**src/rtl/stage_mem_redirect_pkg.sv**
```systemverilog
// ---------------------------------------------------------------------------
// stage_mem_redirect_pkg
// Shared definitions for the EX/MEM register and branch/jump resolution block.
//   - Control-bit indices inside the registered control field. These indices
//     do not depend on the opcode.
//   - Default width of the redirect counter.
//   - Bubble value for the control field. It clears Valid/Branch/Bne/Jump.
//   - The packed EX/MEM record and a word-alignment helper for targets.
// ---------------------------------------------------------------------------
package stage_mem_redirect_pkg;

    localparam int CTL_VALID  = 0;
    localparam int CTL_BRANCH = 1;
    localparam int CTL_BNE    = 2;
    localparam int CTL_JUMP   = 3;
    localparam int CTL_W      = 4;

    localparam int CNT_W_DEFAULT = 16;

    localparam logic [CTL_W-1:0] CTL_BUBBLE = '0;

    typedef struct packed {
        logic [CTL_W-1:0] ctl;
        logic             zero;
        logic [31:0]      pc;
        logic [31:0]      btarg;
        logic [31:0]      jtarg;
    } ex_mem_t;

    // Redirect targets are always word addresses, so the low two bits are cleared.
    function automatic logic [31:0] word_align(input logic [31:0] addr);
        return addr & 32'hFFFF_FFFC;
    endfunction

endpackage

```
**src/rtl/stage_mem_redirect_ex_mem_reg.sv**
```systemverilog
// ---------------------------------------------------------------------------
// stage_mem_redirect_ex_mem_reg
// The EX/MEM pipeline register. It can be cleared to a bubble and it can hold.
//   clk      in   rising-edge clock
//   rst      in   asynchronous active-high reset; clears every field
//   kill     in   load a bubble into the control field; other fields unchanged
//   hold     in   keep the current contents (ignored while kill is high)
//   ex_in    in   fields presented by the EX stage
//   mem_out  out  registered fields seen by the MEM stage
// ---------------------------------------------------------------------------
module stage_mem_redirect_ex_mem_reg
    import stage_mem_redirect_pkg::*;
(
    input  logic    clk,
    input  logic    rst,
    input  logic    kill,
    input  logic    hold,
    input  ex_mem_t ex_in,
    output ex_mem_t mem_out
);

    ex_mem_t mem_d;
    ex_mem_t mem_q;

    // Kill beats hold. A redirect must squash the wrong-path slot even while the
    // hazard unit is stalling. Otherwise the redirect would fire again next cycle.
    always_comb begin
        mem_d = mem_q;
        if (kill) begin
            mem_d.ctl = CTL_BUBBLE;
        end else if (!hold) begin
            mem_d = ex_in;
        end
    end

    always_ff @(posedge clk or posedge rst) begin
        if (rst) begin
            mem_q <= '0;
        end else begin
            mem_q <= mem_d;
        end
    end

    assign mem_out = mem_q;

endmodule

```
**src/rtl/stage_mem_redirect.sv**
```systemverilog
// ---------------------------------------------------------------------------
// stage_mem_redirect
// This block holds the EX/MEM pipeline register and resolves branches and jumps
// for the 5-stage CPU.
//   Clk, Rst                      clock; asynchronous active-high reset
//   Stall                         hold EX/MEM contents
//   EX_Valid/Branch/Bne/Jump      control bits of the EX instruction
//   EX_Zero, EX_PC                ALU zero flag and PC of the EX instruction
//   EX_Btarg, EX_Jtarg            branch and jump targets
//   MEM_Valid, MEM_PC             registered instruction status and PC
//   MEM_PCSrc, MEM_Btarg_or_Jtarg fetch redirect request and word-aligned target
//   Flush_IFID, Flush_IDEX        squash the two younger pipeline slots
//   Redirect_Count                saturating count of redirect cycles
// ---------------------------------------------------------------------------
module stage_mem_redirect
    import stage_mem_redirect_pkg::*;
#(
    parameter int CNT_W = CNT_W_DEFAULT
) (
    input  logic             Clk,
    input  logic             Rst,
    input  logic             Stall,
    input  logic             EX_Valid,
    input  logic             EX_Branch,
    input  logic             EX_Bne,
    input  logic             EX_Jump,
    input  logic             EX_Zero,
    input  logic [31:0]      EX_PC,
    input  logic [31:0]      EX_Btarg,
    input  logic [31:0]      EX_Jtarg,
    output logic             MEM_Valid,
    output logic [31:0]      MEM_PC,
    output logic             MEM_PCSrc,
    output logic [31:0]      MEM_Btarg_or_Jtarg,
    output logic             Flush_IFID,
    output logic             Flush_IDEX,
    output logic [CNT_W-1:0] Redirect_Count
);

    localparam logic [CNT_W-1:0] CNT_MAX = {CNT_W{1'b1}};
    localparam logic [CNT_W-1:0] CNT_ONE = {{(CNT_W-1){1'b0}}, 1'b1};

    ex_mem_t          ex_in;
    ex_mem_t          mem_s;
    logic             take;
    logic [31:0]      target;
    logic [CNT_W-1:0] cnt_d;
    logic [CNT_W-1:0] cnt_q;

    // Pack the EX-side signals into the register record.
    always_comb begin
        ex_in                 = '0;
        ex_in.ctl[CTL_VALID]  = EX_Valid;
        ex_in.ctl[CTL_BRANCH] = EX_Branch;
        ex_in.ctl[CTL_BNE]    = EX_Bne;
        ex_in.ctl[CTL_JUMP]   = EX_Jump;
        ex_in.zero            = EX_Zero;
        ex_in.pc              = EX_PC;
        ex_in.btarg           = EX_Btarg;
        ex_in.jtarg           = EX_Jtarg;
    end

    // A taken redirect kills its own successor slot. This is why MEM_PCSrc lasts
    // only one cycle.
    stage_mem_redirect_ex_mem_reg u_ex_mem_reg (
        .clk     (Clk),
        .rst     (Rst),
        .kill    (take),
        .hold    (Stall),
        .ex_in   (ex_in),
        .mem_out (mem_s)
    );

    // Resolution uses only registered state. A bubble never redirects, even if
    // it still carries stale control bits. Jump takes precedence for the target.
    always_comb begin
        take = mem_s.ctl[CTL_VALID] &
               (mem_s.ctl[CTL_JUMP] |
                (mem_s.ctl[CTL_BRANCH] & mem_s.zero) |
                (mem_s.ctl[CTL_BNE] & ~mem_s.zero));
        target = mem_s.ctl[CTL_JUMP] ? mem_s.jtarg : mem_s.btarg;
    end

    // The redirect counter sticks at all-ones. Only reset clears it.
    always_comb begin
        cnt_d = cnt_q;
        if (take && (cnt_q != CNT_MAX)) begin
            cnt_d = cnt_q + CNT_ONE;
        end
    end

    always_ff @(posedge Clk or posedge Rst) begin
        if (Rst) begin
            cnt_q <= '0;
        end else begin
            cnt_q <= cnt_d;
        end
    end

    assign MEM_Valid          = mem_s.ctl[CTL_VALID];
    assign MEM_PC             = mem_s.pc;
    assign MEM_PCSrc          = take;
    assign MEM_Btarg_or_Jtarg = word_align(target);
    assign Flush_IFID         = take;
    assign Flush_IDEX         = take;
    assign Redirect_Count     = cnt_q;

endmodule

```
**config.mk**
```make
export PLATFORM = asap7
export DESIGN_NAME = stage_mem_redirect
export DESIGN_NICKNAME = d
export VERILOG_FILES = /design/src/rtl/stage_mem_redirect_pkg.sv /design/src/rtl/stage_mem_redirect_ex_mem_reg.sv /design/src/rtl/stage_mem_redirect.sv
export SDC_FILE = /design/constraint.sdc
export NUM_CORES = 1
export LEC_CHECK = 0
export BUFFER_PORTS_ARGS = -buffer_cell BUFx2_ASAP7_75t_R
export CAP_MARGIN = 20
export CORE_ASPECT_RATIO = 0.7
export CORE_MARGIN = 2
export CORE_UTILIZATION = 48
export CORNER = BC
export DETAILED_ROUTE_END_ITERATION = 8
export GPL_TIMING_DRIVEN = 0
export PLACE_DENSITY = 0.83
export SYNTH_ARGS = -nofsm -noshare
export SYNTH_HDL_FRONTEND = slang
export SYNTH_SLANG_ARGS = --single-unit
```
**constraint.sdc**
```tcl
# times in ps, capacitances in fF
create_clock -name Clk -period 200 [get_ports Clk]
set_input_delay 10 -clock Clk [delete_from_list [all_inputs] [get_ports Clk]]
set_output_delay 10 -clock Clk [all_outputs]
set_load 0.5 [all_outputs]
```
==> reports/qor.log, run 1 <==
INFO  critical_path  worstPathMaxFanout=4
INFO  hold_path      timing.hold.worst.class=in -> reg
INFO  status         violations=setup timing
INFO  timing         timing.max_slew.rel_slack=69.5%
INFO  critical_path  regToRegEndpoint=Redirect_Count[1]
INFO  grt            global_route_wire_length_before_repair=3.87mm
INFO  grt            grt.overflow.total=0
INFO  routing        final_antenna_net_count=0
INFO  critical_path  worstPathCellList=AND2x2 -> AO21x1 -> AO21x2 -> INVx6 -> BUFx12f -> BUFx12f -> BUFx6f -> BUFx6f
INFO  critical_path  setup.worst_path.class=reg -> out
INFO  hold_path      hold_depth=5
INFO  clock_network  clk_transition_reported_paths=11ps
INFO  synthesis      yosys.cell_types.count=26
INFO  power          design_power_total=3590uW
INFO  synthesis      synth_area_per_cell=0.137squm
INFO  clock_network  sinks_on_clock_net=113
INFO  timing         final_min_period_over_clock_period=116%
INFO  floorplanning  die-width=19.8um
INFO  timing         final_period_minus_worst_setup_slack=233ps
INFO  clock_network  worst_skew_pair.late_latency=62ps
INFO  routing        dr_total_vias=8,346
INFO  synthesis      netlist_area=84.3squm
INFO  status         run_status=finished, violations left
INFO  critical_path  critical_path_required=190ps
INFO  synthesis      postSynth.topFlopCell=DFFASRHQNx1
INFO  timing         finClkSkew=4.09ps
INFO  timing         layout_setup_ws=-32.9ps
INFO  clock_network  cts_max_path_buffers=2
INFO  timing         holdWs=0.856ps
INFO  routing        post-route-drc-count=0
INFO  cells_and_area non_filler_cells_in_the_finished_layout=1,316
INFO  routing        wl_per_cell=2.20um
INFO  clock_network  tritoncts=done
INFO  critical_path  worstSetupStartpoint=u_ex_mem_reg.mem_out[96]
INFO  timing         setup_viol=128
INFO  synthesis      yosys_warnings=1
INFO  timing         report.final.hold_viol_count=0
INFO  cells_and_area final_layout_size_suffix_gt1_share=61.4%
INFO  cells_and_area finalCoreUtilization=83.0%
INFO  cells_and_area layout-area-overhead-vs-synth=67.6%
INFO  critical_path  worst-endpoint-arrival=223ps
INFO  floorplanning  initial_core_util=49.5%
INFO  critical_path  timing.reg2reg.worst_path_depth=11
INFO  critical_path  reg2reg_from=u_ex_mem_reg.mem_out[96]
INFO  synthesis      synth_seq_cells=113
INFO  power          ir_drop=0.0119V
INFO  grt            grtUsageTotal=10.2%
INFO  place          dpl.cell_count=990
INFO  routing        detailedRoute.firstIterationViolations=287
INFO  cells_and_area layout.nets=1,327
INFO  cells_and_area n_fill_cell=640
INFO  critical_path  rrSetupSlack=-29ps
INFO  power          power_leakage=0.0821uW
INFO  routing        detail_route.vias_per_cell=6.34
INFO  floorplanning  die-area=299squm
INFO  synthesis      ys_async_sr_fraction=100%
INFO  clock_network  clock-root-buffer=BUFx4
INFO  place          dp.final_hpwl=1.68mm
INFO  timing         setup_repair_after_global_routing_missed_its_margin=true
INFO  critical_path  worst_path_max_delay_cell=DFFASRHQNx1
INFO  critical_path  cpPeakStageDelay=43ps
INFO  synthesis      ys_seq_area_share=50.8%
INFO  critical_path  end_kind=primary output
INFO  timing         tightestPinTransition=97.5ps
INFO  grt            first_global_vias=7,436
INFO  routing        first_pass_iters=4
INFO  floorplanning  fp.coreArea=170squm
INFO  critical_path  worstSetupEndpoint=Flush_IFID
INFO  hold_path      hold_path.startpoint=EX_Btarg[13]
INFO  routing        totalWireLength=2.90mm
INFO  critical_path  kind_of_start_point_of_the_critical_path=register
INFO  grt            grt_start_max_net_pins=52
INFO  floorplanning  num_rows=40
INFO  power          p_per_area=25,400mW/mm^2
INFO  cells_and_area antennaDiodeCount=0
INFO  job            cap_violations=0
INFO  place          buffer_ports.inserted=181
INFO  synthesis      synthCells=614
INFO  floorplanning  ios=188
INFO  floorplanning  die_height=15.1um
INFO  place          place_congestion=0.577
INFO  clock_network  depth_of_the_cts_h_tree=4
INFO  clock_network  cts_made_buffers=17
INFO  timing         max_freq=4.29GHz
INFO  timing         final-max-slew-violation-count=0
synthesized netlist by cell type (2+ instances only):
cell / count / area (sq um)
OA21x2: 125 / 12.8
OR4x1: 5 / 0.510
AO21x1: 4 / 0.350
AND2x2: 7 / 0.612
OR3x1: 97 / 8.49
OAI21x1: 2 / 0.233
NOR2x1: 11 / 0.962
NAND2x1: 33 / 2.89
AND5x1: 2 / 0.233
XNOR2x1: 3 / 0.525
AND3x1: 3 / 0.262
INVx1: 113 / 4.94
AOI21x1: 2 / 0.233
AND4x1: 4 / 0.408
BUFx3: 8 / 0.700
DFFASRHQNx1: 113 / 42.8
BUFx2: 63 / 4.59
XNOR2x2: 9 / 1.44
BUFx12f: 2 / 0.525
OR2x2: 2 / 0.175
cells by family (layout without fill, tap and decap cells):
family	count (synthesis)	after routing	share of synthesized area [%]
buffers and inverters	188	697	13.1
other	2	115	0.104
flip-flops	113	113	50.8
AO/OA/AOI/OAI	134	134	16.3
AND/OR/NAND/NOR	165	165	17.4
XOR/XNOR	12	12	2.33
where the power goes:
part	switching, uW	internal, uW
clock network	374	673
logic	582	881
registers	104	972
metrics by stage:
step / area [sq um] / TNS (ps) / setup slack [ps]
6_report: 141 / -1757 / -32.9
5_1_grt: 141 / -2129 / -38.6
4_1_cts: 128 / -787 / -36.6
3_5_place_dp: 105 / -355 / -11.9
3_3_place_gp: 105 / -241 / -12.1
2_1_floorplan: 89.3 / 0 / 0.456
state kept, by name (all words and copies together), names as in the netlist:
| name | count |
|---|---|
| Redirect_Count | 16 |
| u_ex_mem_reg.mem_out | 97 |
routing by layer:
| layer | GRT usage (%) | wire [um] | vias up |
|---|---|---|---|
| M4 | 4.75 | 430 | 125 |
| M7 | 0 | 0 | - |
| M3 | 19.8 | 1420 | 794 |
| M6 | 0 | 0 | 0 |
| M2 | 22.0 | 910 | 4403 |
| M1 | - | - | 3024 |
| M5 | 3.50 | 137 | 0 |
worst min-delay path by stage:
| stage | endpoint | slack, ps |
|---|---|---|
| 2_1_floorplan | u_ex_mem_reg.mem_out[99] | 22 |
| 3_3_place_gp | u_ex_mem_reg.mem_out[99] | 35 |
| 3_5_place_dp | u_ex_mem_reg.mem_out[64] | 24 |
| 4_1_cts | u_ex_mem_reg.mem_out[87] | -0.8 |
| 5_1_grt | u_ex_mem_reg.mem_out[45] | -0.4 |
| 6_report | u_ex_mem_reg.mem_out[45] | 0.9 |
critical path: cells and delay by family (launching register included):
kind | cells | cell delay (ps)
AND/OR/NAND/NOR | 1 | 19
AO/OA/AOI/OAI | 2 | 43
buffers and inverters | 5 | 53
flip-flops | 1 | 43
cells in the final DEF, fill, tap and decap left out, types with 4 or more instances in the layout:
master	count
INVx1	112
AND2x2	6
BUFx8	5
BUFx3	49
BUFx2	449
BUFx6f	19
NOR2x1	11
BUFx12f	29
OR3x1	96
TIEHIx1	113
NAND2x1	7
NAND2x2	26
BUFx10	16
DFFASRHQNx1	113
AND4x1	4
OR4x1	4
XNOR2x2	9
BUFx4f	4
OA21x2	125
INVx3	6
what timing repair did:
action | in CTS | in global routing
pin swaps | 3 | 33
endpoints found under the setup margin | 128 | 132
resized for setup | 53 | 147
setup buffers | 10 | 16
hold endpoints to repair | 167 | 48
gates cloned | 0 | 16
hold buffers | 207 | 48
area by class of cell:
type | instances | area [sq um] | area share, %
sequential | 113 | 42.8 | 30.3
multi-input combinational | 311 | 32.3 | 22.8
tap | 80 | 2.33 | 1.65
clock inverter | 7 | 0.539 | 0.382
inverter | 114 | 5.09 | 3.60
tie | 115 | 5.03 | 3.56
clock buffer | 25 | 4.78 | 3.38
buffer | 71 | 8.46 | 5.98
timing repair buffer | 480 | 40.0 | 28.3
(Power assumes the default switching activity.)
==> run 2, diff against run 1 <==
Settings changed: CORE_UTILIZATION 48 to 50, CTS_BUF_LIST set to BUFx4_ASAP7_75t_R BUFx8_ASAP7_75t_R.
Clock period 200 ps to 270 ps, I/O delays scaled along.
==> run 2 against run 1 <==
  * The flow now finishes without violations
  * Global-route usage hardly changed
  * First-iteration DRC count decreased by 27%
  * Setup slack improved by 44 ps
  * Critical path depth grew 1
==> reports/qor.log, run 2 (synthesized netlist as in run 1, its figures left out) <==
INFO  critical_path  worstSetupStartpoint=u_ex_mem_reg.mem_out[96]
INFO  critical_path  timing.reg2reg.worst_path_depth=5 [-6]
INFO  grt            gr_peak_layer=M2
INFO  timing         final_period_minus_worst_setup_slack=259ps
INFO  clock_network  cts_max_path_buffers=2 [unchanged]
INFO  routing        final_antenna_net_count=0 [unchanged]
INFO  timing         timing.max_slew.rel_slack=69.8% [+0.25 points]
INFO  clock_network  sinks_on_clock_net=113 [unchanged]
INFO  cells_and_area layout.nets=1,231 [-7.2%]
INFO  grt            grtUsagem2=22.5% [+0.41 points]
INFO  place          buffer_ports.inserted=181 [unchanged]
INFO  grt            grtUsageTotal=10.2% [about the same]
INFO  place          setup_slack_placement=56.9ps [+68.8 ps]
INFO  floorplanning  num_rows=39 [-2.5%]
INFO  critical_path  critical_path_required=257ps [+67 ps]
INFO  cells_and_area largest_reg_flops=97 [unchanged]
INFO  floorplanning  die_height=14.9um [-1.5%]
INFO  grt            use_m4=4.21% [-0.55 points]
INFO  clock_network  clk_transition_reported_paths=11ps [about the same]
INFO  timing         final_min_period_over_clock_period=95.9%
INFO  cells_and_area finalCoreUtilization=76.1% [-6.9 points]
INFO  critical_path  worstPathCellList=AND2x2 -> AO21x1 -> AO21x1 -> BUFx6f -> INVx5 -> BUFx12f -> BUFx12f -> BUFx2 -> BUFx2
INFO  hold_path      timing.hold.worst.class=in -> reg
INFO  clock_network  worst_skew_pair.late_latency=58ps [-4 ps]
INFO  floorplanning  initial_core_util=51.8% [+2.3 points]
INFO  floorplanning  die-area=290squm [-3.1%]
INFO  critical_path  end_kind=primary output
INFO  routing        detailedRoute.firstIterationViolations=209 [-27%]
INFO  routing        detail_route.vias_per_cell=6.32 [-0.39%]
INFO  timing         finClkSkew=3.69ps [-0.407 ps]
INFO  timing         setup_repair_after_global_routing_missed_its_margin=false
INFO  critical_path  setup.worst_path.class=reg -> out
INFO  power          power_leakage=0.0644uW [-22%]
INFO  hold_path      hold_path.startpoint=Stall
INFO  timing         tightestPinTransition=96.7ps [-0.802 ps]
INFO  cells_and_area final_layout_size_suffix_gt1_share=55.4% [-6.0 points]
INFO  clock_network  tritoncts=done
INFO  cells_and_area layout_common_cells=442 x BUFx2, 125 x OA21x2, 113 x DFFASRHQNx1, 113 x TIEHIx1, 112 x INVx1
INFO  grt            global_route_wire_length_before_repair=3.82mm [-1.4%]
INFO  clock_network  clock-root-buffer=BUFx4
INFO  power          p_per_area=17,700mW/mm^2 [-30%]
INFO  cells_and_area layout-area-overhead-vs-synth=46.8%
INFO  hold_path      hold_end=u_ex_mem_reg.mem_out[98]
INFO  clock_network  depth_of_the_cts_h_tree=4 [unchanged]
INFO  timing         final-max-slew-violation-count=0 [unchanged]
INFO  timing         setup_viol=0 [-100%]
INFO  critical_path  regToRegEndpoint=Redirect_Count[14]
INFO  power          ir_drop=0.00689V [-42%]
INFO  grt            grt_start_max_net_pins=55 [+5.8%]
INFO  routing        first_pass_iters=4 [unchanged]
INFO  grt            first_global_vias=7,300 [-1.8%]
INFO  clock_network  cts_made_buffers=17 [unchanged]
INFO  grt            grt.overflow.total=0 [unchanged]
INFO  cells_and_area mostFrequentLayoutCell=BUFx2
INFO  critical_path  cpPeakStageDelay=43ps [about the same]
INFO  critical_path  rrSetupSlack=49ps [+78 ps]
INFO  critical_path  path_buf_inv=6 [+1]
INFO  cells_and_area n_fill_cell=756 [+18%]
INFO  hold_path      hold_depth=4 [-1]
INFO  status         run_status=finished clean
INFO  timing         setup_tns=0ps [+1757 ps]
INFO  grt            grt_util_m3=19.6% [-0.16 points]
INFO  floorplanning  fp.coreArea=163squm [-4.5%]
INFO  timing         layout_setup_ws=11.2ps [+44.1 ps]
INFO  routing        totalWireLength=2.49mm [-14%]
INFO  place          dp.final_hpwl=1.69mm [+0.39%]
INFO  floorplanning  ios=188 [unchanged]
INFO  critical_path  reg2reg_from=Redirect_Count[0]
INFO  job            cap_violations=0 [unchanged]
INFO  floorplanning  die-width=19.5um [-1.6%]
INFO  cells_and_area antennaDiodeCount=0 [unchanged]
INFO  routing        post-route-drc-count=0 [unchanged]
INFO  timing         report.final.hold_viol_count=0 [unchanged]
INFO  critical_path  kind_of_start_point_of_the_critical_path=register
INFO  critical_path  worstPathMaxFanout=12 [+8]
INFO  routing        dr_total_vias=7,682 [-8.0%]
INFO  critical_path  worst_path_dominant_cell_family=buffers and inverters
INFO  critical_path  worst-endpoint-arrival=245ps [+22 ps]
INFO  critical_path  worst_path_max_delay_cell=DFFASRHQNx1
INFO  timing         max_freq=3.86GHz
INFO  routing        wl_per_cell=2.05um [-6.9%]
INFO  place          place_congestion=0.558 [-3.3%]
==> run 2: per-layer routing <==
| metal | vias to the layer above | wire, um |
|---|---|---|
| M5 | 2 | 128 |
| M6 | 0 | 0 |
| M4 | 124 | 332 |
| M1 | 2830 | - |
| M2 | 4046 | 876 |
| M3 | 680 | 1160 |
| M7 | - | 0 |
==> run 2: final cells by class <==
| cell class | count | area, sq um | area share [%] |
|---|---|---|---|
| buffer | 74 | 5.96 | 4.82 |
| clock buffer | 22 | 3.48 | 2.82 |
| clock inverter | 8 | 0.481 | 0.389 |
| inverter | 114 | 5.07 | 4.10 |
| multi-input combinational | 311 | 30.4 | 24.5 |
| sequential | 113 | 42.8 | 34.6 |
| tap | 78 | 2.27 | 1.84 |
| tie | 115 | 5.03 | 4.06 |
| timing repair buffer | 381 | 28.3 | 22.8 |
==> run 2: worst max path at each step <==
stage                    endpoint  depth (start not counted)
2_1_floorplan   Redirect_Count[0]                          1
3_3_place_gp   Redirect_Count[14]                          2
3_5_place_dp   Redirect_Count[14]                          5
4_1_cts                Flush_IFID                          9
5_1_grt                Flush_IFID                          9
6_report               Flush_IFID                          9
==> run 2: per-stage QoR <==
step	std cells	total power, uW	hold WS, ps	instance area [sq um]
final	1216	2190	4.19	124
after global routing	1216	2250	2.45	124
after CTS	1216	2180	3.18	124
after detailed placement	988	1540	24.3	105
after global placement	986	1530	39.3	105
after floorplan	727	1320	25.6	89.2
==> run 2: power breakdown <==
part / total, uW / switching (uW) / internal [uW]
clock: 583 / 246 / 338
combinational: 815 / 354 / 461
sequential: 788 / 68.4 / 720
total: 2190 / 668 / 1520
==> run 2: worst register-to-register path: cells and delay by family (launching register included) <==
| family | cells | stage delay (ps) |
|---|---|---|
| simple gates | 3 | 95 |
| flops | 1 | 51 |
| compound gates | 1 | 41 |
| xor+xnor | 1 | 17 |
==> run 2: repair_timing <==
action | in CTS | in global routing
setup buffers | 0 | 0
resized for setup | 0 | 0
hold buffers | 198 | 0
hold endpoints to repair | 164 | 0
endpoints found under the setup margin | 0 | 0
